File: src/rtl/md_unit.sv
// Iterative multiply/divide unit holding the architectural HI/LO registers.
// Radix-2 shift-add multiply and restoring divide, 32 iterations plus a sign-fix cycle.
module md_unit #(
    parameter int WIDTH = 32,
    parameter int CNT_W = 6
) (
    input  logic             clk,
    input  logic             rst,
    input  logic             start,
    input  logic [2:0]       op,
    input  logic [WIDTH-1:0] A,
    input  logic [WIDTH-1:0] B,
    input  logic             flush,
    output logic             busy,
    output logic             done,
    output logic [WIDTH-1:0] HI,
    output logic [WIDTH-1:0] LO
);

    typedef enum logic [1:0] {S_IDLE, S_MUL, S_DIV, S_FIX} state_t;

    state_t               state_q, state_d;
    logic [CNT_W-1:0]     cnt_q, cnt_d;
    logic [2*WIDTH-1:0]   acc_q, acc_d;
    logic [WIDTH-1:0]     mcand_q, mcand_d;
    logic                 is_div_q, is_div_d;
    logic                 qneg_q, qneg_d;
    logic                 rneg_q, rneg_d;
    logic [WIDTH-1:0]     hi_q, hi_d;
    logic [WIDTH-1:0]     lo_q, lo_d;
    logic                 done_q, done_d;

    logic                 a_neg, b_neg, div_zero;
    logic [WIDTH-1:0]     a_mag, b_mag, dividend;
    logic [WIDTH:0]       mul_sum, div_shift, div_trial;
    logic                 div_ok;
    logic [2*WIDTH-1:0]   prod_fix;
    logic [WIDTH-1:0]     quot_fix, rem_fix;

    always_comb begin
        a_neg     = ~op[0] & A[WIDTH-1];
        b_neg     = ~op[0] & B[WIDTH-1];
        a_mag     = a_neg ? -A : A;
        b_mag     = b_neg ? -B : B;
        div_zero  = op[1] & (B == '0);
        // Divide by zero runs the unsigned path on the raw dividend, which
        // naturally yields an all-ones quotient and the dividend as remainder.
        dividend  = div_zero ? A : a_mag;

        mul_sum   = {1'b0, acc_q[2*WIDTH-1:WIDTH]} + (acc_q[0] ? {1'b0, mcand_q} : '0);
        div_shift = {acc_q[2*WIDTH-1:WIDTH], acc_q[WIDTH-1]};
        div_trial = div_shift - {1'b0, mcand_q};
        div_ok    = ~div_trial[WIDTH];

        prod_fix  = qneg_q ? -acc_q : acc_q;
        quot_fix  = qneg_q ? -acc_q[WIDTH-1:0] : acc_q[WIDTH-1:0];
        rem_fix   = rneg_q ? -acc_q[2*WIDTH-1:WIDTH] : acc_q[2*WIDTH-1:WIDTH];
    end

    always_comb begin
        state_d  = state_q;
        cnt_d    = cnt_q;
        acc_d    = acc_q;
        mcand_d  = mcand_q;
        is_div_d = is_div_q;
        qneg_d   = qneg_q;
        rneg_d   = rneg_q;
        hi_d     = hi_q;
        lo_d     = lo_q;
        done_d   = 1'b0;

        case (state_q)
            S_IDLE: begin
                if (start && !flush) begin
                    if (!op[2]) begin
                        state_d  = op[1] ? S_DIV : S_MUL;
                        cnt_d    = '0;
                        is_div_d = op[1];
                        mcand_d  = op[1] ? b_mag : a_mag;
                        acc_d    = {{WIDTH{1'b0}}, op[1] ? dividend : b_mag};
                        qneg_d   = (a_neg ^ b_neg) & ~div_zero;
                        rneg_d   = a_neg & ~div_zero;
                    end else if (!op[1]) begin
                        if (op[0]) lo_d = A;
                        else       hi_d = A;
                    end
                end
            end
            S_MUL: begin
                acc_d = {mul_sum, acc_q[WIDTH-1:1]};
                cnt_d = cnt_q + 1'b1;
                if (cnt_q == CNT_W'(WIDTH-1)) state_d = S_FIX;
            end
            S_DIV: begin
                acc_d = div_ok ? {div_trial[WIDTH-1:0], acc_q[WIDTH-2:0], 1'b1}
                               : {div_shift[WIDTH-1:0], acc_q[WIDTH-2:0], 1'b0};
                cnt_d = cnt_q + 1'b1;
                if (cnt_q == CNT_W'(WIDTH-1)) state_d = S_FIX;
            end
            S_FIX: begin
                state_d = S_IDLE;
                done_d  = 1'b1;
                if (is_div_q) begin
                    lo_d = quot_fix;
                    hi_d = rem_fix;
                end else begin
                    hi_d = prod_fix[2*WIDTH-1:WIDTH];
                    lo_d = prod_fix[WIDTH-1:0];
                end
            end
            default: state_d = S_IDLE;
        endcase

        // A flush kills whatever is in flight, including a pending FIX write.
        if (flush && state_q != S_IDLE) begin
            state_d = S_IDLE;
            done_d  = 1'b0;
            hi_d    = hi_q;
            lo_d    = lo_q;
        end
    end

    always_ff @(posedge clk or negedge rst) begin
        if (!rst) begin
            state_q  <= S_IDLE;
            cnt_q    <= '0;
            acc_q    <= '0;
            mcand_q  <= '0;
            is_div_q <= 1'b0;
            qneg_q   <= 1'b0;
            rneg_q   <= 1'b0;
            hi_q     <= '0;
            lo_q     <= '0;
            done_q   <= 1'b0;
        end else begin
            state_q  <= state_d;
            cnt_q    <= cnt_d;
            acc_q    <= acc_d;
            mcand_q  <= mcand_d;
            is_div_q <= is_div_d;
            qneg_q   <= qneg_d;
            rneg_q   <= rneg_d;
            hi_q     <= hi_d;
            lo_q     <= lo_d;
            done_q   <= done_d;
        end
    end

    assign busy = (state_q != S_IDLE);
    assign done = done_q;
    assign HI   = hi_q;
    assign LO   = lo_q;

endmodule

File: config.mk
export PLATFORM = asap7
export DESIGN_NAME = md_unit
export DESIGN_NICKNAME = d
export VERILOG_FILES = /design/src/rtl/md_unit.sv
export SDC_FILE = /design/constraint.sdc
export NUM_CORES = 1
export LEC_CHECK = 0
export BUFFER_PORTS_ARGS = -buffer_cell BUFx2_ASAP7_75t_R
export CAP_MARGIN = 20
export CORE_AREA = 1 1 27.5 27.7
export CORNER = WC
export DETAILED_ROUTE_END_ITERATION = 10
export DIE_AREA = 0 0 28.5 28.7
export MAX_ROUTING_LAYER = M5
export PLACE_DENSITY = 0.54
export SKIP_LAST_GASP = 1
export SYNTH_ARGS = -nofsm -noshare
export SYNTH_HDL_FRONTEND = slang
export SYNTH_SLANG_ARGS = --single-unit
File: constraint.sdc
# times in ps, capacitances in fF
create_clock -name clk -period 1120 [get_ports clk]
set_input_delay 56 -clock clk [delete_from_list [all_inputs] [get_ports clk]]
set_output_delay 56 -clock clk [all_outputs]
set_load 0.5 [all_outputs]
**Word level (Yosys, flattened, before mapping)**

Index checks and enable logic that the tools add are counted.

- Register bits after elaboration: 172
- Output and inout port bits: 66
- Word-level logic and storage cells: 93

- $add $sub $neg: 8
- Eq/ne operators: 13
- Muxes and demuxes: 36
- Bitwise logic cells: 10
- Reductions and logical operators: 16

Operators with widths:

| kind | count |
|---|---|
| $mux 32 | 18 |
| $mux 64 | 4 |
| $pmux 64 s3 | 1 |
| $neg 32->32 | 4 |
| $pmux 32 s2 | 2 |
| $neg 64->64 | 1 |
| $add 32x32->33 | 1 |
| $sub 33x32->33 | 1 |
| $logic_not 32->1 | 1 |
| $mux 6 | 2 |
| $ne 2x2->1 const B | 6 |
| $pmux 6 s2 | 1 |
| $reduce_and 3->1 | 4 |
| $reduce_and 6->1 | 2 |
| $mux 2 | 5 |
| $add 6x1->6 const B | 1 |
| $eq 6x5->1 const B | 1 |
| $ne 3x3->1 const B | 2 |
| $pmux 2 s3 | 1 |
| $reduce_bool 2->1 | 3 |
| $and 1x1->1 | 5 |
| $eq 2x2->1 const B | 2 |
| $not 1->1 | 4 |
| $ne 3x1->1 const B | 1 |
| 8 further kinds | 10 |

**Logic depth before layout (Yosys ltp)**

Gate-level depths: netlist of the first run.

- Depth after elaboration: 8
- Gate-level depth with buffers: 15
- Mapped depth without buffers: 13

**Worst setup path after synthesis of the first run**

OpenSTA, ideal clock, no wires.

- Path type: reg-to-reg
- Start: register acc_q[0]
- End: register acc_q[59]
- Library setup time: 34.6 ps
- Arrival: 837.0 ps
- Setup slack: 248.4 ps
- Stages on the path, launching flop included: 16
- Period minus slack after synthesis: 871.6 ps
- Cells stage by stage: DFFASRHQNx1 > BUFx2 > BUFx2 > BUFx2 > NOR2x1 > FAx1 > NOR3x1 > AO221x1 > AND3x1 > OA221x2 > AO221x1 > AO21x1 > AO221x1 > XOR2x2 > AO21x1 > OA31x2

- Word-level cells in the longest chain between the ends: 3

Ends and longest elaborated chain:

| element | RTL line | source |
|---|---|---|
| from (decl) | 24 | `logic [2*WIDTH-1:0] acc_q, acc_d;` |
| from (signal assigned) | 127 | `acc_q <= '0;` |
| from (signal assigned) | 138 | `acc_q <= acc_d;` |
| $mux 32 | 50 | `mul_sum = {1'b0, acc_q[2*WIDTH-1:WIDTH]} + (acc_q[0] ? {1'b0, mcand_q} : '0);` |
| $add 32x32->33 | 50 |  |
| $pmux 64 s3 | 72 | `case (state_q)` |

No other way between the ends.
A chain may end at the register's enable or synchronous reset.

**Worst setup path in the final report of the first run**

- Start: register acc_q[0]
- End: register acc_q[61]

Same word-level chain as after synthesis.

==> impl_metrics.json, run 1 <==
{
  "run_status": "complete, but fails checks",
  "failed_checks": "hold timing",
  "cts.hold.buffers_added": 5,
  "synth.ff_latch_count": 172,
  "number_of_vias_in_the_routed_layout": 23200,
  "antenna_cells_inserted": 0,
  "holdCritPathClass": "in2async",
  "cp_max_fo": 48,
  "finalSetupViolCount": 0,
  "vdd.ir_drop.worst_v": 0.00222,
  "crit_chain": "BUFx5, INVx1, AO221x1, AND3x1, OA221x2, AO221x1, AOI221x1, OA211x2, XOR2x2, OA21x2, AOI22x1",
  "post-route-drc-count": 0,
  "cap_viol_max_count": 0,
  "timing.setup.tns_ps": 0,
  "worstPathArrival_ps": 995,
  "leading_cell_type_in_the_layout_fill_and_taps_excluded": "AO21x1",
  "grt_pass1_wl_um": 12900,
  "grt_setup_unrepaired": "false",
  "p_comb_share_pct": 67.4,
  "final-hold-violation-count": 1,
  "shortest_clock_period_the_worst_path_allows_after_layout_ps": 918,
  "switching_portion_of_total_power_pct": 43.5,
  "routedWlPerCell_um": 3.40,
  "path_buf_inv": 2,
  "slowest_stage_cell_crit_path": "DFFASRHQNx1",
  "p_seq_share_pct": 22.6,
  "synthesis_warning_total": 1,
  "worst-slew-pin-transition_ps": 277,
  "timing.fmax_ghz": 1.09,
  "clk_path_buf_depth": 2,
  "hold-worst-slack_ps": -0.308,
  "core_sq_um": 700,
  "power_switching_uw": 736,
  "synth_top_flop_cell": "DFFASRHQNx1",
  "syn-cell-area_sq_um": 278,
  "global_route.usage.total_pct": 16.9,
  "floorplan.die_area_sq_um": 818,
  "buffer_ports.inserted": 136,
  "critical-path-top-cell-by-count": "AO221x1",
  "clock_tree_root": "BUFx8",
  "clkSinkCount": 172,
  "fin_crit_sh_pct": 82.0,
  "cellPowerDensity_nw_per_um2": 5630,
  "synth-seq-area-share_pct": 23.5,
  "finish.instance_area_sq_um": 301,
  "postRouteAntennaNets": 0,
  "power.internal_uw": 954,
  "die_height_um": 28.7,
  "report.final.slew_viol_count": 0,
  "drt_first_iter_violations": 632,
  "detail_placement_hpwl_um": 6970,
  "finish.net_count": 2488,
  "total_leakage_power_uw": 3.11,
  "drive_above_1_share_pct": 42.2,
  "crit_type": "reg2reg",
  "cts_buffers": 17,
  "route.final.wire_length_um": 9090,
  "stdcell_count": 2674,
  "maximum_cell_stage_delay_along_the_critical_path_ps": 143,
  "core.rowCount": 98,
  "routabilityCongestion": 0.716,
  "io_pins": 137,
  "mostFrequentLayoutCells": "242 x AO21x1, 183 x XNOR2x2, 172 x DFFASRHQNx1, 172 x TIEHIx1, 167 x AND2x2",
  "syn_avg_cell_area_sq_um": 0.124,
  "floorplan.initialDensity_pct": 39.7,
  "postCtsSetupRepairBufs": 0,
  "drt_first_pass_iters": 5,
  "finClkSkew_ps": 12.0,
  "crit_path_start_kind": "flop",
  "h-tree-depth": 4,
  "synth-async-reset-ratio_pct": 100,
  "synthDistinctLibCells": 45,
  "grt_start_max_net_pins": 73,
  "place_inst": 2637,
  "cell_count_after_synthesis": 2232,
  "finalPower_uw": 1690,
  "die_width_um": 28.5,
  "cp-end-kind": "flop",
  "power_frac_clock_pct": 10.0,
  "maxSlewHeadroom_pct": 13.5,
  "cp.required_ps": 1197,
  "critPathTopFamily": "compound AO/OA/AOI/OAI gates",
  "grt_pass1_vias": 19400,
  "clk_transition_reported_paths_ps": 25,
  "clk-insertion-delay-late_ps": 124,
  "area.growth.synth_to_final_pct": 8.23,
  "tritoncts": "done",
  "dpl-instance-area_sq_um": 291,
  "avgViaCountPerCell": 8.66,
  "global_route.overflow_total": 0
}
[routing by layer]
metal | up-vias | GRT usage (%) | wire length [um] | part of all wire (%)
M7 | - | - | 0 | 0
M6 | 0 | - | 0 | 0
M5 | 0 | 1.91 | 132 | 1.5
M4 | 130 | 3.73 | 989 | 11
M3 | 1653 | 25.7 | 4350 | 48
M2 | 13400 | 31.9 | 3620 | 40
M1 | 8027 | - | - | -
[metrics by stage]
stage / hold slack, ps / util, % / setup slack, ps
floorplan: 27.8 / - / 248
global placement: 78.1 / 41.6 / 241
detailed placement: 78.6 / 41.6 / 232
CTS: 3.66 / 42.9 / 224
global route: 2.32 / 42.9 / 180
finish: -0.308 / 42.9 / 202
[layout make-up]
type / count / area (sq um)
Sequential cell: 172 / 65.2
Multi-Input combinational cell: 1724 / 192
Inverter: 158 / 6.95
Fill cell: 3692 / 400
Timing Repair Buffer: 170 / 12.9
Tie cell: 172 / 7.52
Clock inverter: 14 / 3.59
Clock buffer: 18 / 5.51
Tap cell: 246 / 7.17
[path summary, 6_finish.rpt]
kind	from	end	slack [ps]	cells after the start
worst max-delay path	acc_q[0]	acc_q[61]	202	11
worst min-delay path	rst	acc_q[6]	-0.3	3
worst max register to register	acc_q[0]	acc_q[61]	202	11
worst min register to register	LO[30]	LO[30]	84	1
max in group asynchronous	rst	acc_q[29]	998	3
min in group clk	flush	state_q[1]	8	4
[sequential cells by signal, summed over array words and instances, names as in the netlist, 2 cells and up]
name	flops
HI	32
LO	32
acc_q	64
mcand_q	32
cnt_q	6
state_q	2
[cell families (layout without fill, tap and decap cells)]
group                      Yosys count  in the layout  synth area share [%]
AOI/OAI and AO/OA                  762            762                  30.6
and+or+nand+nor                    677            677                  22.1
buffers and inverters              335            360                  7.49
xor gates and xnor gates           258            258                  15.0
DFF                                172            172                  23.5
adders and majority gates           27             27                  1.33
other                                1            172                0.0157
[Yosys cell counts, types with 2 or more instances]
cell	count	share of area, %
AOI22x1	10	0.52
OAI21x1	30	1.3
MAJx2	25	1.2
XOR2x2	62	3.6
OR5x1	7	0.29
NAND3x1	3	0.17
BUFx2	150	3.9
AOI21x1	72	3.0
AO211x2	5	0.42
AND4x1	46	1.7
BUFx4f	3	0.13
AND2x2	167	5.3
OR2x2	68	2.1
AO221x1	22	1.2
AOI211x1	18	1.1
NOR3x1	5	0.29
AND3x1	93	2.9
OAI22x1	5	0.26
OR4x1	17	0.62
AO31x2	3	0.25
DFFASRHQNx1	172	23
FAx1	2	0.15
INVx1	156	2.5
XNOR2x1	13	0.82
OA222x2	4	0.25
NOR2x1	79	2.5
OA31x2	6	0.47
BUFx6f	8	0.42
AO21x1	243	7.7
AO22x1	14	0.66
OA22x2	28	1.5
OR3x1	76	2.4
AO32x1	33	1.4
OA211x2	126	5.3
BUFx3	16	0.50
XNOR2x2	183	11
INVx2	2	0.042
AND5x1	11	0.46
AOI221x1	3	0.22
OA21x2	139	5.1
NAND2x1	103	3.2
[power by group through the flow]
stage          Clock [uW]  Combinational (uW)  Sequential [uW]
6_report              170                1140              382
5_1_grt               177                1180              388
4_1_cts               172                1130              380
3_5_place_dp            0                1130              383
3_3_place_gp            0                1130              382
2_1_floorplan           0                1040              295
[worst reg2reg max path: stages, from the launching register on]
cell	delay, ps
DFFASRHQNx1	143
BUFx5	93
INVx1	173
AO221x1	94
AND3x1	48
OA221x2	42
AO221x1	62
AOI221x1	57
OA211x2	62
XOR2x2	42
OA21x2	39
AOI22x1	21
Power figures use the tool's default switching activity.
==> inputs of run 2 (changes only) <==
clock period = 940 ps   (was 1120 ps; I/O delays follow)
==> run 2 against run 1 <==
Largest cell class unchanged; critical endpoint is now acc_q[48]; design area increased by 0.99%; sequential power increased by 10%; flip-flop and latch count unchanged; first-iteration DRC count decreased by 10%; the run now ends clean; sequential share of layout area decreased by 0.21 points; clock skew increased by 1.6 ps; largest power group unchanged.
==> impl_metrics.json, run 2 (synthesized netlist as in run 1, its figures left out) <==
{
  "run_status": "completed",
  "preCtsSetupSlack_ps": 138,
  "crit_path_start_kind": "flop",
  "vdd.ir_drop.worst_v": 0.00225,
  "io_pins": 137,
  "endpoint": "acc_q[48]",
  "h-tree-depth": 4,
  "p_comb_share_pct": 69.3,
  "postRouteAntennaNets": 0,
  "final_critical_path_setup_slack_ps": 111,
  "cts_buffers": 17,
  "mostFrequentLayoutCells": "242 x AO21x1, 187 x BUFx2, 183 x XNOR2x2, 172 x DFFASRHQNx1, 172 x TIEHIx1",
  "global_route.overflow_total": 0,
  "floorplan.die_area_sq_um": 818,
  "timing.setup.tns_ps": 0,
  "worst-slew-pin-transition_ps": 257,
  "report.final.slew_viol_count": 0,
  "worst_r2r_path_depth": 13,
  "leading_cell_type_in_the_layout_fill_and_taps_excluded": "AO21x1",
  "power.internal_uw": 1150,
  "grt_pass1_vias": 19500,
  "shortest_clock_period_the_worst_path_allows_after_layout_ps": 829,
  "ff2ff_setup_slack_ps": 111,
  "final-hold-violation-count": 0,
  "grt_pass1_wl_um": 12800,
  "holdCritPathClass": "in2reg",
  "finish.net_count": 2523,
  "clk-insertion-delay-late_ps": 126,
  "core.rowCount": 98,
  "tritoncts": "done",
  "grt_setup_unrepaired": "false",
  "clock_tree_root": "BUFx8",
  "routabilityCongestion": 0.709,
  "power_frac_clock_pct": 10.0,
  "finalPower_uw": 2030,
  "crit_chain": "INVx1, AND2x2, FAx1, AO21x1, AOI211x1, OR3x1, NAND2x1, AO211x2, OA211x2, BUFx3, AND4x1, OR2x2, OA22x2",
  "largest_register_ff_count": 64,
  "p_seq_share_pct": 20.7,
  "dpl-instance-area_sq_um": 294,
  "clk_path_buf_depth": 2,
  "finish.instance_area_sq_um": 304,
  "routedWlPerCell_um": 3.36,
  "global_route.usage.total_pct": 16.8,
  "cts.hold.buffers_added": 8,
  "maximum_cell_stage_delay_along_the_critical_path_ps": 106,
  "post-route-drc-count": 0,
  "grt_start_max_net_pins": 71,
  "hold_path_depth": 5,
  "timing.fmax_ghz": 1.21,
  "detail_placement_hpwl_um": 6970,
  "finalSetupViolCount": 0,
  "avgViaCountPerCell": 8.64,
  "regMostFlops": "acc_q",
  "critical_path.reg2reg.startpoint": "mcand_q[0]",
  "reg2reg_to": "acc_q[48]",
  "number_of_vias_in_the_routed_layout": 23400,
  "crit_type": "reg2reg",
  "clk_transition_reported_paths_ps": 23,
  "crit_start": "mcand_q[0]",
  "area.growth.synth_to_final_pct": 9.30,
  "die_width_um": 28.5,
  "cp_max_fo": 20,
  "slowest_stage_cell_crit_path": "DFFASRHQNx1",
  "power_switching_uw": 886,
  "cp-end-kind": "flop",
  "cp.required_ps": 1028,
  "buffer_ports.inserted": 136,
  "fin_crit_sh_pct": 88.2,
  "total_leakage_power_uw": 3.16,
  "floorplan.initialDensity_pct": 39.7,
  "core_sq_um": 700,
  "worstPathArrival_ps": 917,
  "drive_above_1_share_pct": 43.0,
  "postCtsSetupRepairBufs": 0,
  "route.final.wire_length_um": 9090,
  "cellPowerDensity_nw_per_um2": 6700,
  "finClkSkew_ps": 13.6,
  "antenna_cells_inserted": 0,
  "fin_util_pct": 43.4,
  "drt_first_pass_iters": 4,
  "clkSinkCount": 172,
  "die_height_um": 28.7,
  "switching_portion_of_total_power_pct": 43.5,
  "maxSlewHeadroom_pct": 19.7,
  "drt_first_iter_violations": 569,
  "cap_viol_max_count": 0
}
## run 2: cell types whose count changed in the layout (fill, tap and decap cells not counted), sizes merged
cell  previous run  this run
INV            163       164
BUF            188       222
## run 2: metrics by stage
stage / std cells / hold slack [ps]
after floorplan: 2403 / 18.8
after global placement: 2668 / 67.0
after detailed placement: 2668 / 66.0
after CTS: 2708 / 3.00
after global routing: 2709 / 3.02
final: 2709 / 10.4
## run 2: worst min path at each step
stage,from,end
detailed placement,rst,acc_q[8]
floorplan,rst,HI[0]
finish,flush,state_q[0]
global placement,rst,acc_q[8]
global route,A[25],acc_q[25]
CTS,flush,state_q[0]
## run 2: layer usage
layer	routed length (um)	up-vias	GRT usage, %	part of all wire, %
M6	0	0	-	0
M5	212	0	2.45	2.3
M2	3630	13400	31.5	40
M3	4170	1782	24.6	46
M7	0	-	-	0
M4	1080	150	4.97	12
M1	-	8100	-	-
## run 2: layout make-up
type                            count  area [sq um]
Inverter                          158          6.95
Tap cell                          246          7.17
Clock buffer                       17          5.31
Tie cell                          172          7.52
Clock inverter                     15          3.82
Fill cell                        3679           397
Timing Repair Buffer              205          15.9
Multi-Input combinational cell   1724           192
Sequential cell                   172          65.2
## run 2: critical path, delay by kind of cell, from the launching register on
family / cells / cell delay, ps
AOI/OAI and AO/OA: 5 / 284
and+or+nand+nor: 5 / 232
DFF: 1 / 106
buffers and inverters: 2 / 103
adders and majority gates: 1 / 46
## run 2: power by group through the flow
stage	sequential, uW	combinational, uW	clock (uW)
3_3_place_gp	421	1390	0
4_1_cts	418	1400	206
6_report	421	1410	204
5_1_grt	427	1460	212
3_5_place_dp	422	1390	0
2_1_floorplan	352	1240	0
==> inputs of run 3 (changes only) <==
ABC_AREA = 1   (was unset)
CORE_AREA = 1 1 29.9 30.1   (was 1 1 27.5 27.7)
CTS_CLUSTER_SIZE = 8   (was unset)
DIE_AREA = 0 0 30.9 31.1   (was 0 0 28.5 28.7)
==> run 3 against run 2 <==
Routed wire length is 21% higher; worst hold slack lost 3.5 ps; first-iteration DRC count down 4.7%; sequential share of layout area is 3.3 points lower; fmax grew 4.8%; clock skew shrank 2.1 ps; count of clock-buffer cells in the layout grew 2; core utilization fell by 0.39 points; combinational power up 25%; highest routed layer unchanged; critical endpoint is now acc_q[62].
==> impl_metrics.json, run 3 <==
{
  "run_status": "completed",
  "detail_placement_hpwl_um": 9090,
  "core.rowCount": 107,
  "cellPowerDensity_nw_per_um2": 6660,
  "synth_xor_area_share_pct": 6.54,
  "cp-end-kind": "flop",
  "crit_type": "reg2reg",
  "cp_max_fo": 13,
  "maxSlewHeadroom_pct": 15.7,
  "ff2ff_setup_slack_ps": 149,
  "synth-seq-area-share_pct": 19.7,
  "number_of_vias_in_the_routed_layout": 27900,
  "regMostFlops": "acc_q",
  "syn-cell-area_sq_um": 331,
  "worst_hold_startpoint": "A[2]",
  "synthDistinctLibCells": 44,
  "mostFrequentLayoutCells": "422 x INVx1, 389 x NOR2x1, 340 x NAND2x1, 286 x AOI21x1, 236 x OAI21x1",
  "report.final.slew_viol_count": 0,
  "global_route.overflow_total": 0,
  "finish.net_count": 3275,
  "synthTopCellsByArea": "DFFASRHQNx1 20%, NOR2x1 10%, AOI21x1 10%",
  "tritoncts": "done",
  "grt_start_max_net_pins": 58,
  "critical_path.reg2reg.startpoint": "acc_q[31]",
  "clk_transition_reported_paths_ps": 24,
  "synth.ff_latch_count": 172,
  "synth_largest_type_area_fraction_pct": 19.7,
  "avgViaCountPerCell": 8.02,
  "maximum_cell_stage_delay_along_the_critical_path_ps": 137,
  "floorplan.initialDensity_pct": 39.7,
  "vdd.ir_drop.worst_v": 0.00251,
  "syn_avg_cell_area_sq_um": 0.112,
  "hold_path_depth": 4,
  "seq_area_sq_um": 65.2,
  "postRouteAntennaNets": 0,
  "finalSetupViolCount": 0,
  "cell_count_after_synthesis": 2947,
  "grt_pass1_wl_um": 15500,
  "drive_above_1_share_pct": 21.6,
  "area.growth.synth_to_final_pct": 8.27,
  "h-tree-depth": 4,
  "synth-async-reset-ratio_pct": 100,
  "reg2reg_to": "acc_q[62]",
  "routedWlPerCell_um": 3.16,
  "finClkSkew_ps": 11.6,
  "route.final.wire_length_um": 11000,
  "cts.hold.buffers_added": 16,
  "drt_first_pass_iters": 4,
  "post-route-drc-count": 0,
  "synthesized_area_fraction_occupied_by_ao_oa_aoi_and_oai_cells_pct": 32.7,
  "grt_setup_unrepaired": "false",
  "postCtsSetupRepairBufs": 0,
  "buffer_ports.inserted": 136,
  "shortest_clock_period_the_worst_path_allows_after_layout_ps": 791,
  "grt_pass1_vias": 24000,
  "slowest_stage_cell_crit_path": "DFFASRHQNx1",
  "cap_viol_max_count": 0,
  "holdCritPathClass": "in2reg",
  "synthesis_warning_total": 1,
  "clk-insertion-delay-late_ps": 123,
  "crit_path_start_kind": "flop",
  "floorplan.die_area_sq_um": 961,
  "synth_simple_gate_area_share_pct": 31.2,
  "worst_hold_path.endpoint": "LO[2]",
  "ys_top_cells_by_count": "427 x INVx1, 389 x NOR2x1, 340 x NAND2x1, 286 x AOI21x1, 236 x OAI21x1",
  "dominant_cell_by_count_in_the_synthesized_netlist": "INVx1",
  "multiInputGateArea_sq_um": 234,
  "critical-path-top-cell-by-count": "NAND2x1",
  "finalPower_uw": 2380,
  "synth_top_flop_cell": "DFFASRHQNx1",
  "worst_r2r_path_depth": 14,
  "preCtsSetupSlack_ps": 171,
  "die_height_um": 31.1,
  "clkSinkCount": 172,
  "yosys.area.top_type": "DFFASRHQNx1",
  "largest_register_ff_count": 64,
  "core_sq_um": 833,
  "leading_cell_type_in_the_layout_fill_and_taps_excluded": "INVx1",
  "drt_first_iter_violations": 542,
  "largest_family_of_logic_cells_by_synthesized_area": "compound AO/OA/AOI/OAI gates",
  "cts_buffers": 17,
  "cp.required_ps": 1048,
  "total_leakage_power_uw": 3.47,
  "routabilityCongestion": 0.772,
  "n_fill_cell": 4473,
  "die_width_um": 30.9,
  "timing.fmax_ghz": 1.26,
  "final_critical_path_setup_slack_ps": 149,
  "hold-worst-slack_ps": 6.90,
  "synth-adder-area-share_pct": 0.322,
  "fin_crit_sh_pct": 84.1,
  "crit_chain": "INVx1, NOR2x1, FAx1, NAND2x1, AOI21x1, NAND2x1, AOI21x1, OAI21x1, NAND3x1, BUFx2, AND2x2, NAND2x1, NAND2x1, NAND3x1",
  "final-hold-violation-count": 0,
  "clk_path_buf_depth": 2,
  "io_pins": 137,
  "antenna_cells_inserted": 0,
  "worstPathArrival_ps": 899,
  "clock_tree_root": "BUFx8",
  "worst-slew-pin-transition_ps": 270,
  "timing.setup.tns_ps": 0,
  "global_route.usage.total_pct": 17.6,
  "fin_util_pct": 43.0
}
## run 3: power breakdown
group	internal (uW)	leakage [uW]	switching, uW	total [uW]
registers	298	0.426	126	425
clock network	112	0.156	90.5	203
logic	671	2.88	1080	1760
## run 3: worst max-delay path, delay by kind of cell, from the launching register on
family	cells	cell delay, ps
simple gates	8	312
buf+inv	2	152
flops	1	137
compound gates	3	100
fa+ha+maj	1	63
## run 3: final cells by class
type / count / area share (%)
tap: 268 / 2.18
timing repair buffer: 208 / 4.48
multi-input combinational: 2195 / 65.3
sequential: 172 / 18.2
clock inverter: 13 / 0.672
tie: 172 / 2.10
inverter: 436 / 5.41
clock buffer: 19 / 1.60
## run 3: worst max path at each step
stage          slack, ps         to  cells after the start      start
2_1_floorplan        318  acc_q[57]                     15  acc_q[31]
6_report             149  acc_q[62]                     14  acc_q[31]
3_5_place_dp         171   acc_q[0]                     13  acc_q[31]
3_3_place_gp         176  acc_q[62]                     15  acc_q[31]
5_1_grt              127  acc_q[62]                     14  acc_q[31]
4_1_cts              158   acc_q[0]                     13  acc_q[31]
## run 3: logic make-up (layout without fill, tap and decap cells)
logic type	count (synthesis)	in the layout
AOI/OAI and AO/OA	945	945
other	1	172
DFF	172	172
xor gates and xnor gates	134	134
adders and majority gates	7	7
and+or+nand+nor	1109	1109
buffers and inverters	579	676
## run 3: per-stage QoR
step	cells	area (sq um)
final	3483	358
after global routing	3483	358
after CTS	3480	358
after detailed placement	3432	348
after global placement	3432	348
after floorplan	3118	338
## run 3: layer usage
| metal | track usage, % | wire length, um | vias up |
|---|---|---|---|
| M1 | - | - | 9960 |
| M2 | 31.6 | 4200 | 15900 |
| M3 | 27.6 | 5390 | 1899 |
| M4 | 2.70 | 966 | 227 |
| M5 | 3.92 | 458 | 0 |
| M6 | - | 0 | 0 |
| M7 | - | 0 | - |
